`config.mk`:
```
export PLATFORM = asap7
export DESIGN_NAME = demux_lane_deserializer
export DESIGN_NICKNAME = d
export VERILOG_FILES = /design/src/rtl/demux_lane_deserializer_pkg.sv /design/src/rtl/demux_lane_deserializer_deser_lane.sv /design/src/rtl/demux_lane_deserializer.sv
export SDC_FILE = /design/constraint.sdc
export NUM_CORES = 1
export LEC_CHECK = 0
export ABC_AREA = 1
export BUFFER_PORTS_ARGS = -buffer_cell BUFx2_ASAP7_75t_R
export CAP_MARGIN = 40
export CORE_UTILIZATION = 50
export CORNER = WC
export DETAILED_ROUTE_END_ITERATION = 12
export PLACE_DENSITY = 0.73
export SLEW_MARGIN = 20
export SYNTH_ARGS = -nofsm -noshare
export SYNTH_HDL_FRONTEND = slang
export SYNTH_SLANG_ARGS = --single-unit
export TNS_END_PERCENT = 5
```
`constraint.sdc`:
```
# times in ps, capacitances in fF
create_clock -name clk -period 420 [get_ports clk]
set_input_delay 42 -clock clk [delete_from_list [all_inputs] [get_ports clk]]
set_output_delay 42 -clock clk [all_outputs]
set_load 10 [all_outputs]
```
`src/rtl/demux_lane_deserializer_pkg.sv`:
```
// rtl/demux_lane_deserializer_pkg.sv - shared constants for the lane deserializer
//
// Purpose: lane count, select width and debug counter width shared by the
//          top level and the per-lane deserializer, plus the lane-decode helper.
// Ports:   none (package).
package demux_lane_deserializer_pkg;

  localparam int N_CH       = 4;
  localparam int SEL_W      = 2;
  localparam int DATA_W_MAX = 16;
  // Sized for the widest legal word so the debug bus layout never changes.
  localparam int CNT_W      = $clog2(DATA_W_MAX);

  // True when a valid bit is steered onto lane k.
  function automatic logic lane_hit(input logic             valid,
                                    input logic [SEL_W-1:0] sel,
                                    input logic [SEL_W-1:0] k);
    return valid && (sel == k);
  endfunction

endpackage

```
`src/rtl/demux_lane_deserializer_deser_lane.sv`:
```
// rtl/demux_lane_deserializer_deser_lane.sv - one lane: MSB-first shifter, holding register, sticky overflow
//
// Purpose: assembles DATA_W serial bits into a word and parks it in a
//          valid/ready holding register; words that find the holder busy are
//          dropped and flagged.
// Ports:   clk, rst     - clock, synchronous active-high reset
//          bit_in       - serial data bit
//          bit_en       - bit_in belongs to this lane this cycle
//          flush        - clear the partial word (holding register untouched)
//          ovf_clr      - clear the sticky overflow flag
//          data, valid  - holding register and its full flag
//          ready        - consumer accepts the held word this cycle
//          ovf          - sticky overflow flag
//          cnt          - bits collected toward the current word
module deser_lane
  import demux_lane_deserializer_pkg::*;
#(
  parameter int DATA_W = 8
) (
  input  logic              clk,
  input  logic              rst,
  input  logic              bit_in,
  input  logic              bit_en,
  input  logic              flush,
  input  logic              ovf_clr,
  output logic [DATA_W-1:0] data,
  output logic              valid,
  input  logic              ready,
  output logic              ovf,
  output logic [CNT_W-1:0]  cnt
);

  logic [DATA_W-1:0] sr_q, sr_d;
  logic [CNT_W-1:0]  cnt_q, cnt_d;
  logic [DATA_W-1:0] hold_q, hold_d;
  logic              valid_q, valid_d;
  logic              ovf_q, ovf_d;

  logic [DATA_W-1:0] word;
  logic              word_done;

  assign word      = {sr_q[DATA_W-2:0], bit_in};
  // A flushed bit never completes a word.
  assign word_done = bit_en && !flush && (cnt_q == CNT_W'(DATA_W - 1));

  always_comb begin
    sr_d    = sr_q;
    cnt_d   = cnt_q;
    hold_d  = hold_q;
    valid_d = valid_q;
    ovf_d   = ovf_q;

    if (valid_q && ready) begin
      valid_d = 1'b0;
    end

    if (flush) begin
      sr_d  = '0;
      cnt_d = '0;
    end else if (bit_en) begin
      sr_d  = word;
      cnt_d = word_done ? '0 : cnt_q + CNT_W'(1);
    end

    if (ovf_clr) begin
      ovf_d = 1'b0;
    end

    // A word landing in the drain cycle reuses the slot; this overrides the
    // valid clear above. Overflow is evaluated last so it beats ovf_clr.
    if (word_done) begin
      if (!valid_q || ready) begin
        hold_d  = word;
        valid_d = 1'b1;
      end else begin
        ovf_d = 1'b1;
      end
    end
  end

  always_ff @(posedge clk) begin
    if (rst) begin
      sr_q    <= '0;
      cnt_q   <= '0;
      hold_q  <= '0;
      valid_q <= 1'b0;
      ovf_q   <= 1'b0;
    end else begin
      sr_q    <= sr_d;
      cnt_q   <= cnt_d;
      hold_q  <= hold_d;
      valid_q <= valid_d;
      ovf_q   <= ovf_d;
    end
  end

  assign data  = hold_q;
  assign valid = valid_q;
  assign ovf   = ovf_q;
  assign cnt   = cnt_q;

endmodule

```
`src/rtl/demux_lane_deserializer.sv`:
```
// rtl/demux_lane_deserializer.sv - four-lane serial-to-word deserializer behind a 1:4 demux
//
// Purpose: decodes the demux select into per-lane bit enables and packs the
//          four lane outputs onto flat buses. All outputs are registered.
// Ports:   clk, rst      - clock, synchronous active-high reset
//          bit_in        - serial data bit
//          bit_valid     - bit_in and sel valid this cycle
//          sel           - lane select
//          flush[k]      - clear lane k partial word
//          ovf_clr[k]    - clear lane k overflow flag
//          out_data      - lane k word at [k*DATA_W +: DATA_W]
//          out_valid[k]  - lane k holding register full
//          out_ready[k]  - lane k consumer accepts
//          ovf[k]        - lane k sticky overflow
//          bit_cnt_dbg   - lane k bit count at [k*4 +: 4]
module demux_lane_deserializer
  import demux_lane_deserializer_pkg::*;
#(
  parameter int DATA_W = 8
) (
  input  logic                   clk,
  input  logic                   rst,
  input  logic                   bit_in,
  input  logic                   bit_valid,
  input  logic [SEL_W-1:0]       sel,
  input  logic [N_CH-1:0]        flush,
  input  logic [N_CH-1:0]        ovf_clr,
  output logic [N_CH*DATA_W-1:0] out_data,
  output logic [N_CH-1:0]        out_valid,
  input  logic [N_CH-1:0]        out_ready,
  output logic [N_CH-1:0]        ovf,
  output logic [N_CH*CNT_W-1:0]  bit_cnt_dbg
);

  for (genvar k = 0; k < N_CH; k++) begin : g_lane
    logic lane_en;

    assign lane_en = lane_hit(bit_valid, sel, SEL_W'(k));

    deser_lane #(
      .DATA_W (DATA_W)
    ) u_lane (
      .clk     (clk),
      .rst     (rst),
      .bit_in  (bit_in),
      .bit_en  (lane_en),
      .flush   (flush[k]),
      .ovf_clr (ovf_clr[k]),
      .data    (out_data[k*DATA_W +: DATA_W]),
      .valid   (out_valid[k]),
      .ready   (out_ready[k]),
      .ovf     (ovf[k]),
      .cnt     (bit_cnt_dbg[k*CNT_W +: CNT_W])
    );
  end

endmodule

```
# ---- Word-level counts from Yosys, hierarchy flattened
# Index checks and enable logic that the tools add are counted.
dict set report op_classes {
  addsub 4
  n_eq_ne 7
  mux 28
  reduce_logical 37
}
# cell n
set op_table {}
lappend op_table {{$mux 1} 24}
lappend op_table {{$add 4x1->4 const B} 4}
lappend op_table {{$eq 4x3->1 const B} 4}
lappend op_table {{$logic_and 1x1->1} 16}
lappend op_table {{$mux 4} 4}
lappend op_table {{$logic_not 1->1} 8}
lappend op_table {{$reduce_and 2->1} 4}
lappend op_table {{$reduce_or 2->1} 4}
lappend op_table {{$eq 2x2->1 const B} 2}
lappend op_table {{$logic_or 1x1->1} 4}
lappend op_table {{$eq 2x1->1 const B} 1}
lappend op_table {{$logic_not 2->1} 1}
dict set report totals {
  regBits 84
  inputBits 18
  out_inout_bits 56
  wordCells 96
}

# ---- Logic depth before layout (Yosys ltp)
# Gate-level depths: netlist of the first run.
dict set report depth {
  word_depth 5
  mapped_depth 7
  depth_no_buf 6
}

# ---- Cells and area by module
# A second synthesis of the first run with hierarchy kept.
dict set report unflattened {
  hier_cells 427
  area_unflattened_um2 59.953
}
# module n_inst cells_each area_each_um2
set modules_own_cells {}
lappend modules_own_cells {deser_lane 4 105 14.799}
lappend modules_own_cells {demux_lane_deserializer 1 7 0.758}

# ---- Worst setup path after synthesis of the first run
# OpenSTA, ideal clock, no wires.
dict set report synth_path {
  path_type {register -> register}
  from {reg g_lane[3].u_lane.cnt_q[2]}
  to {reg g_lane[3].u_lane.ovf_q}
  arrival_ps 302.7
  path_slack_ps 89.0
  path_stages_with_launch 7
  synth_period_minus_slack_ps 331.0
  cell_sequence {DFFHQNx1 > INVx2 > NAND2x1 > NOR3x1 > BUFx6f > AO21x1 > AND2x2}
}
dict set report synth_between {
  elab_chain_len 3
}
# element line_no
set synth_lines {}
lappend synth_lines {{start, declared} demux_lane_deserializer_deser_lane.sv:34} ;# logic [CNT_W-1:0] cnt_q, cnt_d;
lappend synth_lines {{start signal, assigned} demux_lane_deserializer_deser_lane.sv:90} ;# cnt_q <= cnt_d;
lappend synth_lines {{$eq 4x3->1} demux_lane_deserializer_deser_lane.sv:44} ;# assign word_done = bit_en && !flush && (cnt_q == CNT_W'(DATA_W - 1));
lappend synth_lines {{$logic_and 1x1->1} demux_lane_deserializer_deser_lane.sv:44}
lappend synth_lines {{$mux 1} demux_lane_deserializer_deser_lane.sv:71} ;# if (word_done) begin
lappend synth_lines {{end signal, assigned} demux_lane_deserializer_deser_lane.sv:93} ;# ovf_q <= ovf_d;
lappend synth_lines {{end, declared} demux_lane_deserializer_deser_lane.sv:37} ;# logic ovf_q, ovf_d;
# Every way passes these cells.
# A chain may end at the register's enable or synchronous reset.

# ---- Worst setup path after layout of the first run
dict set report layout_path {
  from {reg g_lane[3].u_lane.cnt_q[1]}
  to {reg g_lane[3].u_lane.ovf_q}
}
# Same word-level chain as after synthesis.

==> run summary, run 1 <==
first-pass GRT wire length = 1.609 mm
latest clock arrival within the worst-skew pair = 92 ps
Pre-antenna DRT Iters = 4
Critical Path AT = 424 ps
Routed WL = 931 um
Setup violations, final = 0
Avg WL per Cell = 1.529 um
Netlist Area Pre-Place = 59.87 sq um
crit start category = flip-flop
CP max stage delay = 101 ps
Worst Path Required = 492 ps
worst hold margin = 7.100 ps
post-cts sizing count = 0
Max IR drop VDD = 2222 uV
Final #Nets = 542
worst min path class = in2reg
clk_skew = 6.053 ps
RSZ-0062 raised after global routing = no
Critical Path Start = g_lane[3].u_lane.cnt[1]
Worst path top cell family by delay = simple AND/OR/NAND/NOR gates
share of cells above drive strength 1 = 0.3516
synthesized flop and latch total = 84
Seq/Total Area, Yosys = 0.4092
dpl hpwl = 717.9 um
worst-path maximum fanout = 10
post-synth top area cell = DFFHQNx1
Area growth, synth to finish = 12.57%
CP Capture Point = g_lane[3].u_lane.ovf
cells along the critical path = NOR2x1, NAND2x1, NOR3x1, BUFx2, AO21x1, AND2x2
Final Max Tran Viols = 0
antenna-violating nets left = 0
reg2reg start = g_lane[3].u_lane.cnt[1]
core area = 117.8 sq um
CTS sink cnt = 84
Rel. slew slack = 0.5117
vias in the first global route = 3578
Crit path depth = 6
Root Buffer Master = BUFx4
min setup slack post-route = 67.74 ps
drt via density = 5.995
synth unique cells = 27
Num CTS Buffers = 9
commonest non-fill, non-tap cell in the layout = INVx1
Clk pin slew, worst setup/hold paths = 38 ps
DR vias = 3651
Period minus WS final = 352.3 ps
slowest stage cell on the critical path = DFFHQNx1
Gate Count Post-Synth = 454
htree depth = 3
total congestion overflow = 0
worst slew pin tran = 156.2 ps
full die area = 167.5 sq um
capture point of the worst reg-to-reg path = g_lane[3].u_lane.ovf
Final Cycle Share = 0.8387
die width = 12.94 um
1st-iter DRT viols = 78
Power Density = 4711 nW/um^2
row cnt = 40
CTS tree = built
max-cap viol count = 0
Total Negative Setup Slacks = 0 ps
port buffer count = 73
post-synth top area share = 0.4092
final RePlAce weighted congestion = 0.5304
critical path endpoint category = flip-flop
top cells by area, synth = DFFHQNx1 (41%), OA21x2 (10%), NAND3x1 (9.9%)
pin count of the biggest net entering global routing = 25
Reg2Reg Depth = 6
Ports = 74
Avg Inst Size Synth = 0.1319 sq um
starting density of the core = 0.5082
final cell count without fillers = 609
hold violation count in the final report = 0
Clock Path Buffers = 2
yosys warns = 1
sum of buffers and inverters on the critical path = 1
DRC = 0
most frequent cells in the layout = INVx1 (93), DFFHQNx1 (84), BUFx2 (82), OA21x2 (60)
run status = finished clean
# diodes = 0
fillers = 641
kind of critical path = reg2reg
FF-to-FF setup slack = 68 ps
FMAX = 2839 MHz
Leakage Power = 0.8419 uW
Die H = 12.94 um
Setup Fix Bufs, Post-CTS = 0
Total GRT Usage = 0.07340
DP Worst Slack = 56.43 ps
syn nets = 472
placed insts = 590
metrics by stage:
stage | power [uW] | utilization | area (sq um)
final | 317.5 | 0.5720 | 67.39
after global routing | 327.6 | 0.5720 | 67.39
after CTS | 320.0 | 0.5720 | 67.39
after detailed placement | 218.2 | 0.5566 | 65.57
after global placement | 218.0 | 0.5566 | 65.57
after floorplan | 214.5 | - | 59.87
layer usage:
layer	global-route usage	routed length [um]	vias up	part of all wire
M1	-	-	1564	-
M2	0.1594	378	1911	0.41
M3	0.1418	438	130	0.47
M4	0.02967	73	46	0.078
M5	0.03040	41	0	0.044
M6	0	0	0	0
M7	0	0	-	0
cell usage after synthesis:
| cell type | number |
|---|---|
| AND3x1 | 8 |
| BUFx3 | 1 |
| NOR3x1 | 2 |
| NAND2x1 | 21 |
| AOI22x1 | 1 |
| AND2x4 | 2 |
| OA21x2 | 60 |
| AOI21x1 | 37 |
| NOR2x2 | 5 |
| INVx2 | 9 |
| DFFHQNx1 | 84 |
| INVx3 | 1 |
| OAI21x1 | 36 |
| BUFx6f | 4 |
| AO21x1 | 3 |
| INVx4 | 1 |
| NAND3x1 | 37 |
| OR4x1 | 1 |
| OR2x2 | 2 |
| BUFx12f | 2 |
| INVx1 | 93 |
| NAND2x2 | 4 |
| NOR2x1 | 20 |
| BUFx4f | 1 |
| NAND3x2 | 2 |
| BUFx2 | 16 |
| AND2x2 | 1 |
where the power goes:
group	switching, uW	internal [uW]
clock	60.9	46.0
combinational	14.1	7.62
sequential	0.560	187
kinds of logic after synthesis:
group	after synthesis	share of synthesized area
compound gates	137	0.2513
buf+inv	128	0.1208
flops	84	0.4092
simple gates	105	0.2187
flip-flops by register name, indices dropped and copies added, names as in the netlist:
register             count
g_lane.u_lane.cnt       16
g_lane.u_lane.valid      4
g_lane.u_lane.data      32
g_lane.u_lane.sr_q      28
g_lane.u_lane.ovf        4
what timing repair did:
item	in CTS	in global routing
hold buffers	3	0
hold endpoints to repair	2	0
setup endpoints to repair	0	0
worst reg2reg max path, stage by stage (launching register included):
cell and delay (ps):
DFFHQNx1 101, NOR2x1 34, NAND2x1 30, NOR3x1 29
BUFx2 71, AO21x1 40, AND2x2 28
layout make-up:
type	instances	area, sq um	share of cell area
clock buffers	13	1.385	0.02055
clock inverters	3	0.2187	0.003245
inverters	104	4.753	0.07053
multi-input cells	242	28.14	0.4176
flip-flops and latches	84	24.49	0.3635
well taps	80	2.333	0.03462
repair buffers	83	6.065	0.09000
how the worst min path moves through the flow:
stage	start	endpoint	slack, ps	cells after the start
after floorplan	ovf_clr[1]	g_lane[1].u_lane.ovf	58	3
after global placement	ovf_clr[1]	g_lane[1].u_lane.ovf	83	4
after detailed placement	ovf_clr[1]	g_lane[1].u_lane.ovf	83	4
after CTS	ovf_clr[2]	g_lane[2].u_lane.ovf	2	4
after global routing	ovf_clr[2]	g_lane[2].u_lane.ovf	2	4
final	ovf_clr[2]	g_lane[2].u_lane.ovf	7	4
Note: power is estimated with default switching activity, not from simulation.
==> run 2: changes to the inputs <==
--- a/config.mk
+++ b/config.mk
@@ -5,13 +5,13 @@
 export SDC_FILE = /design/constraint.sdc
 export NUM_CORES = 1
 export LEC_CHECK = 0
-export ABC_AREA = 1
+export ABC_AREA = 0
 export BUFFER_PORTS_ARGS = -buffer_cell BUFx2_ASAP7_75t_R
 export CAP_MARGIN = 40
 export CORE_UTILIZATION = 50
 export CORNER = WC
 export DETAILED_ROUTE_END_ITERATION = 12
-export PLACE_DENSITY = 0.73
+export PLACE_DENSITY = 0.76
 export SLEW_MARGIN = 20
 export SYNTH_ARGS = -nofsm -noshare
 export SYNTH_HDL_FRONTEND = slang
==> constraint.sdc (replaced) <==
# times in ps, capacitances in fF
create_clock -name clk -period 280 [get_ports clk]
set_input_delay 28 -clock clk [delete_from_list [all_inputs] [get_ports clk]]
set_output_delay 28 -clock clk [all_outputs]
set_load 10 [all_outputs]
==> run summary, run 2 <==
worst min path class = in2reg (unchanged)
Num CTS Buffers = 9 (unchanged)
failing checks = setup timing
post-synth top area share = 0.4293 (was 0.4092)
synthesized flop and latch total = 84 (unchanged)
1st-iter DRT viols = 60 (was 78)
ys async rst share = 0 (unchanged)
row cnt = 39 (was 40)
run status = finished, violations left (was finished clean)
htree depth = 3 (unchanged)
min setup slack post-route = -80.79 ps (was 67.74 ps)
number of flip-flops in the largest register = 32 (unchanged)
Seq/Total Area, Yosys = 0.4293 (was 0.4092)
full die area = 160.8 sq um (was 167.5 sq um)
CTS tree = built (unchanged)
DR vias = 3829 (was 3651)
RSZ-0062 raised after global routing = yes (was no)
first-pass GRT wire length = 1.684 mm (was 1.609 mm)
die width = 12.68 um (was 12.94 um)
crit start category = flip-flop (unchanged)
Gate Count Post-Synth = 458 (was 454)
post-route cell area = 71.05 sq um (was 67.39 sq um)
Final Max Tran Viols = 0 (unchanged)
port buffer count = 73 (unchanged)
clk_skew = 6.053 ps (about the same)
vias in the first global route = 3796 (was 3578)
critical path endpoint category = flip-flop (unchanged)
pin count of the biggest net entering global routing = 27 (was 25)
top cells by count, synth = DFFHQNx1 (84), INVx1 (83), BUFx2 (65), OA211x2 (54), NAND2x1 (29) (was INVx1 (93), DFFHQNx1 (84), OA21x2 (60), AOI21x1 (37), NAND3x1 (37))
Pre-antenna DRT Iters = 3 (was 4)
final RePlAce weighted congestion = 0.5360 (was 0.5304)
top cells by area, synth = DFFHQNx1 (43%), OA211x2 (11%), BUFx2 (8.3%) (was DFFHQNx1 (41%), OA21x2 (10%), NAND3x1 (9.9%))
max-cap viol count = 0 (unchanged)
Cell Int Power = 401.8 uW (was 241.1 uW)
Worst Path Required = 369 ps (was 492 ps)
Total GRT Usage = 0.07927 (was 0.07340)
Setup violations, final = 67 (was 0)
total congestion overflow = 0 (unchanged)
M4 wire length = 65 um (was 73 um)
yosys warns = 1 (unchanged)
sw frac = 0.2334 (was 0.2381)
hold violation count in the final report = 0 (unchanged)
Ports = 74 (unchanged)
Synth Flop Type = DFFHQNx1 (unchanged)
Final #Nets = 543 (was 542)
Reg2Reg Depth = 5 (was 6)
Reg power frac = 0.537 (was 0.593)
Min-Delay Path Depth = 4 (unchanged)
drt via density = 6.298 (was 5.995)
# diodes = 0 (unchanged)
Root Buffer Master = BUFx4 (unchanged)
Die H = 12.68 um (was 12.94 um)
dpl hpwl = 734.3 um (was 717.9 um)
fillers = 538 (was 641)
Routed WL = 1.028 mm (was 931 um)
synth unique cells = 26 (was 27)
syn nets = 476 (was 472)
worst-path maximum fanout = 9 (was 10)
most frequent cells in the layout = DFFHQNx1 (84), BUFx6f (66), INVx1 (56), OA211x2 (54), BUFx2 (51) (was INVx1 (93), DFFHQNx1 (84), BUFx2 (82), OA21x2 (60))
wl on M2 = 392 um (was 378 um)
latest clock arrival within the worst-skew pair = 94 ps (was 92 ps)
Power Density = 7400 nW/um^2 (was 4711 nW/um^2)
Area growth, synth to finish = 24.53% (was 12.57%)
worst slew pin tran = 117.8 ps (was 156.2 ps)
starting density of the core = 0.5093 (was 0.5082)
Avg WL per Cell = 1.691 um (was 1.529 um)
clock group share of total power = 0.393 (was 0.337)
kind of critical path = reg2reg (unchanged)
post-synth top area cell = DFFHQNx1 (unchanged)
switching power = 122.7 uW (was 75.58 uW)
M3 Wirelength = 526 um (was 438 um)
combinational share of power = 0.070 (about the same)
Critical Path AT = 450 ps (was 424 ps)
worst hold margin = 6.744 ps (was 7.100 ps)
Period minus WS final = 360.8 ps (was 352.3 ps)
DRC = 0 (unchanged)
total power = 525.8 uW (was 317.5 uW)
most common cell in the netlist = DFFHQNx1 (was INVx1)
FMAX = 2772 MHz (was 2839 MHz)
antenna-violating nets left = 0 (unchanged)
Max IR drop VDD = 5892 uV (was 2222 uV)
Avg Inst Size Synth = 0.1246 sq um (was 0.1319 sq um)
dpl cell area = 62.52 sq um (was 65.57 sq um)
CTS sink cnt = 84 (unchanged)
highest routed layer = M5 (unchanged)
core area = 112.0 sq um (was 117.8 sq um)
Clock Path Buffers = 2 (unchanged)
Leakage Power = 1.239 uW (was 0.8419 uW)
Final Cycle Share = 1.289 (was 0.8387)
Clk pin slew, worst setup/hold paths = 41 ps (was 38 ps)
commonest non-fill, non-tap cell in the layout = DFFHQNx1 (was INVx1)
Rel. slew slack = 0.6319 (was 0.5117)
Netlist Area Pre-Place = 57.05 sq um (was 59.87 sq um)
DP Worst Slack = -73.95 ps (was 56.43 ps)
Setup Fix Bufs, Post-CTS = 0 (unchanged)
share of cells above drive strength 1 = 0.5264 (was 0.3516)
-- run 2: path summary, 6_finish.rpt --
| path | to | slack (ps) | start |
|---|---|---|---|
| max | g_lane[1].u_lane.data[1] | -81 | g_lane[1].u_lane.cnt[1] |
| min | g_lane[1].u_lane.valid | 7 | flush[1] |
| max reg2reg | g_lane[1].u_lane.data[1] | -81 | g_lane[1].u_lane.cnt[1] |
| min reg2reg | g_lane[0].u_lane.data[6] | 88 | g_lane[0].u_lane.data[6] |
-- run 2: stage by stage --
stage            util  std cells  setup TNS, ps
4_1_cts        0.6211        608          -2203
6_report       0.6343        608          -2148
3_3_place_gp   0.5581        576          -2123
3_5_place_dp   0.5581        576          -2301
5_1_grt        0.6343        608          -2917
2_1_floorplan       -        458          -3654
-- run 2: per-layer routing --
metal	vias up	global-route usage
M5	0	0.03422
M2	2034	0.1693
M7	-	0
M3	168	0.1613
M1	1571	-
M4	56	0.02282
M6	0	0
-- run 2: layout make-up --
cell class | count | area [sq um] | share of cell area
clock buffers | 12 | 1.764 | 0.02483
clock inverters | 4 | 0.6124 | 0.008619
inverters | 84 | 4.112 | 0.05787
multi-input cells | 205 | 22.15 | 0.3117
flip-flops and latches | 84 | 24.49 | 0.3448
well taps | 78 | 2.274 | 0.03201
repair buffers | 141 | 15.64 | 0.2202
-- run 2: timing repair --
action / 4_1_cts / 5_1_grt
endpoints found under the hold margin: 9 / 0
hold buffers: 16 / 0
resized for setup: 161 / 53
endpoints found under the setup margin: 100 / 98
pin swaps: 22 / 6
-- run 2: power groups by stage --
stage               Clock, uW  Sequential, uW  Combinational (uW)
floorplan                   0             295                25.0
global placement            0             294                32.5
detailed placement          0             294                33.0
CTS                       208             282                37.0
global route              219             282                39.0
finish                    206             282                37.0
-- run 2: logic make-up (layout without fill, tap and decap cells) --
kind of cell | Yosys count | after routing | synth area share
xor gates and xnor gates | 5 | 5 | 0.01406
buffers and inverters | 169 | 241 | 0.1873
AOI/OAI and AO/OA | 83 | 83 | 0.1807
DFF | 84 | 84 | 0.4293
and+or+nand+nor | 117 | 117 | 0.1886
-- run 2: critical path, cell delays in order (launching register included) --
cell      delay (ps)
DFFHQNx1          87
OR3x1             53
OR5x1             81
BUFx6f            38
OR3x1             44
OA211x2           54
==> run 3: changes to the inputs <==
--- a/config.mk
+++ b/config.mk
@@ -12,6 +12,7 @@
 export CORNER = WC
 export DETAILED_ROUTE_END_ITERATION = 12
 export PLACE_DENSITY = 0.76
+export SETUP_SLACK_MARGIN = 30.0
 export SLEW_MARGIN = 20
 export SYNTH_ARGS = -nofsm -noshare
 export SYNTH_HDL_FRONTEND = slang
==> run summary, run 3 (same netlist as run 2, synthesis figures left out) <==
reg2reg start = g_lane[1].u_lane.cnt[2] (was g_lane[1].u_lane.cnt[1])
Power Density = 7087 nW/um^2 (was 7400 nW/um^2)
Hold Crit Start = bit_in (was flush[1])
total power = 499.0 uW (was 525.8 uW)
DP Worst Slack = -72.73 ps (was -73.95 ps)
Clk pin slew, worst setup/hold paths = 37 ps (was 41 ps)
FF-to-FF setup slack = -77 ps (was -81 ps)
placed insts = 578 (was 576)
Period minus WS final = 357.4 ps (was 360.8 ps)
Total GRT Usage = 0.07669 (was 0.07927)
Max IR drop VDD = 3975 uV (was 5892 uV)
Rel. slew slack = 0.6463 (was 0.6319)
worst min path class = in2reg (unchanged)
CTS tree = built (unchanged)
antenna-violating nets left = 0 (unchanged)
M4 Use GR = 0.02724 (was 0.02282)
Final Max Tran Viols = 0 (unchanged)
RSZ-0062 raised after global routing = yes (unchanged)
M3 GRT Util = 0.1538 (was 0.1613)
share of cells above drive strength 1 = 0.5293 (was 0.5264)
Leakage Power = 1.228 uW (was 1.239 uW)
dpl cell area = 62.65 sq um (was 62.52 sq um)
drt via density = 6.326 (was 6.298)
port buffer count = 73 (unchanged)
row cnt = 39 (unchanged)
Avg WL per Cell = 1.643 um (was 1.691 um)
FMAX = 2798 MHz (was 2772 MHz)
total congestion overflow = 0 (unchanged)
Critical Path AT = 444 ps (was 450 ps)
run status = finished, violations left (unchanged)
Ports = 74 (unchanged)
Routed WL = 997 um (was 1.028 mm)
first-pass GRT wire length = 1.621 mm (was 1.684 mm)
Clock Path Buffers = 2 (unchanged)
Num CTS Buffers = 9 (unchanged)
capture point of the worst reg-to-reg path = g_lane[1].u_lane.data[7] (was g_lane[1].u_lane.data[1])
number of flip-flops in the largest register = 32 (unchanged)
grt M2 use = 0.1617 (was 0.1693)
commonest non-fill, non-tap cell in the layout = DFFHQNx1 (unchanged)
Setup violations, final = 60 (was 67)
failing checks = setup timing (unchanged)
worst-path maximum fanout = 9 (unchanged)
Min-Delay Path Depth = 2 (was 4)
full die area = 160.8 sq um (unchanged)
die width = 12.68 um (unchanged)
vias in the first global route = 3651 (was 3796)
CTS sink cnt = 84 (unchanged)
Final Cycle Share = 1.276 (was 1.289)
Die H = 12.68 um (unchanged)
final cell count without fillers = 607 (was 608)
Worst Path Required = 367 ps (was 369 ps)
pin count of the biggest net entering global routing = 17 (was 27)
post-route cell area = 70.41 sq um (was 71.05 sq um)
Reg2Reg Depth = 5 (unchanged)
Hold Path End = g_lane[3].u_lane.data[0] (was g_lane[1].u_lane.valid)
latest clock arrival within the worst-skew pair = 91 ps (was 94 ps)
Pre-antenna DRT Iters = 4 (was 3)
critical path endpoint category = flip-flop (unchanged)
min setup slack post-route = -77.41 ps (was -80.79 ps)
dpl hpwl = 733.1 um (was 734.3 um)
starting density of the core = 0.5093 (unchanged)
kind of critical path = reg2reg (unchanged)
1st-iter DRT viols = 112 (was 60)
crit start category = flip-flop (unchanged)
DRC = 0 (unchanged)
Area growth, synth to finish = 23.41% (was 24.53%)
clk_skew = 5.475 ps (was 6.053 ps)
most frequent cells in the layout = DFFHQNx1 (84), BUFx6f (66), BUFx2 (58), OA211x2 (54), INVx1 (52) (was DFFHQNx1 (84), BUFx6f (66), INVx1 (56), OA211x2 (54), BUFx2 (51))
# diodes = 0 (unchanged)
core area = 112.0 sq um (unchanged)
htree depth = 3 (unchanged)
grt peak-use layer = M2 (unchanged)
Final #Nets = 543 (unchanged)
Root Buffer Master = BUFx4 (unchanged)
hold violation count in the final report = 0 (unchanged)
max-cap viol count = 0 (unchanged)
final RePlAce weighted congestion = 0.5335 (was 0.5360)
DR vias = 3840 (was 3829)
worst slew pin tran = 113.2 ps (was 117.8 ps)
-- run 3: cell count changes in the layout (fill, tap and decap cells not counted), moves of 2 or more --
| cell | previous run | this run |
|---|---|---|
| BUFx2 | 51 | 58 |
| INVx1 | 56 | 52 |
| BUFx3 | 22 | 19 |
| BUFx10 | 2 | 0 |
| BUFx4f | 0 | 2 |
| INVx2 | 26 | 28 |
-- run 3: area by class of cell --
type                            instances  area [sq um]
Clock buffer                           15         1.808
Fill cell                             542         41.61
Inverter                               84         4.199
Multi-Input combinational cell        205         22.07
Sequential cell                        84         24.49
Tap cell                               78         2.274
Timing Repair Buffer                  141         15.56
-- run 3: how the worst max path moves through the flow --
stage / startpoint / endpoint
after floorplan: g_lane[3].u_lane.cnt[0] / g_lane[3].u_lane.data[4]
after global placement: g_lane[1].u_lane.cnt[2] / g_lane[1].u_lane.data[3]
after detailed placement: g_lane[1].u_lane.cnt[1] / g_lane[1].u_lane.data[3]
after CTS: g_lane[1].u_lane.cnt[1] / g_lane[1].u_lane.data[5]
after global routing: g_lane[1].u_lane.cnt[1] / g_lane[1].u_lane.data[4]
final: g_lane[1].u_lane.cnt[2] / g_lane[1].u_lane.data[7]
-- run 3: critical path, cell delays in order (launching register included) --
cell      delay (ps)
DFFHQNx1          85
OR3x1             53
OR5x1             80
BUFx6f            37
OR3x1             44
OA211x2           53
-- run 3: per-stage QoR --
step | hold WS (ps) | util | TNS [ps]
3_5_place_dp | 69.95 | 0.5593 | -2338
5_1_grt | 0.8783 | 0.6285 | -2760
4_1_cts | 0.9524 | 0.6245 | -2086
2_1_floorplan | 45.74 | - | -3650
3_3_place_gp | 69.66 | 0.5593 | -2198
6_report | 5.882 | 0.6285 | -2014
-- run 3: where the power goes --
group / internal [uW] / switching (uW)
registers: 281 / 1.33
clock network: 91.5 / 87.8
logic: 16.9 / 19.0
-- run 3: repair_timing --
action | CTS | global route
gates resized for setup | 200 | 16
pin swaps | 17 | 12
hold buffers | 13 | 1
hold endpoints to repair | 9 | 1
setup buffers | 0 | 0
setup endpoints to repair | 102 | 102
-- run 3: per-layer routing --
layer / up-vias / wire length, um / share of wire
M7: - / 0 / 0
M6: 0 / 0 / 0
M5: 0 / 44 / 0.044
M4: 68 / 75 / 0.075
M3: 211 / 506 / 0.51
M2: 1991 / 370 / 0.37
M1: 1570 / - / -
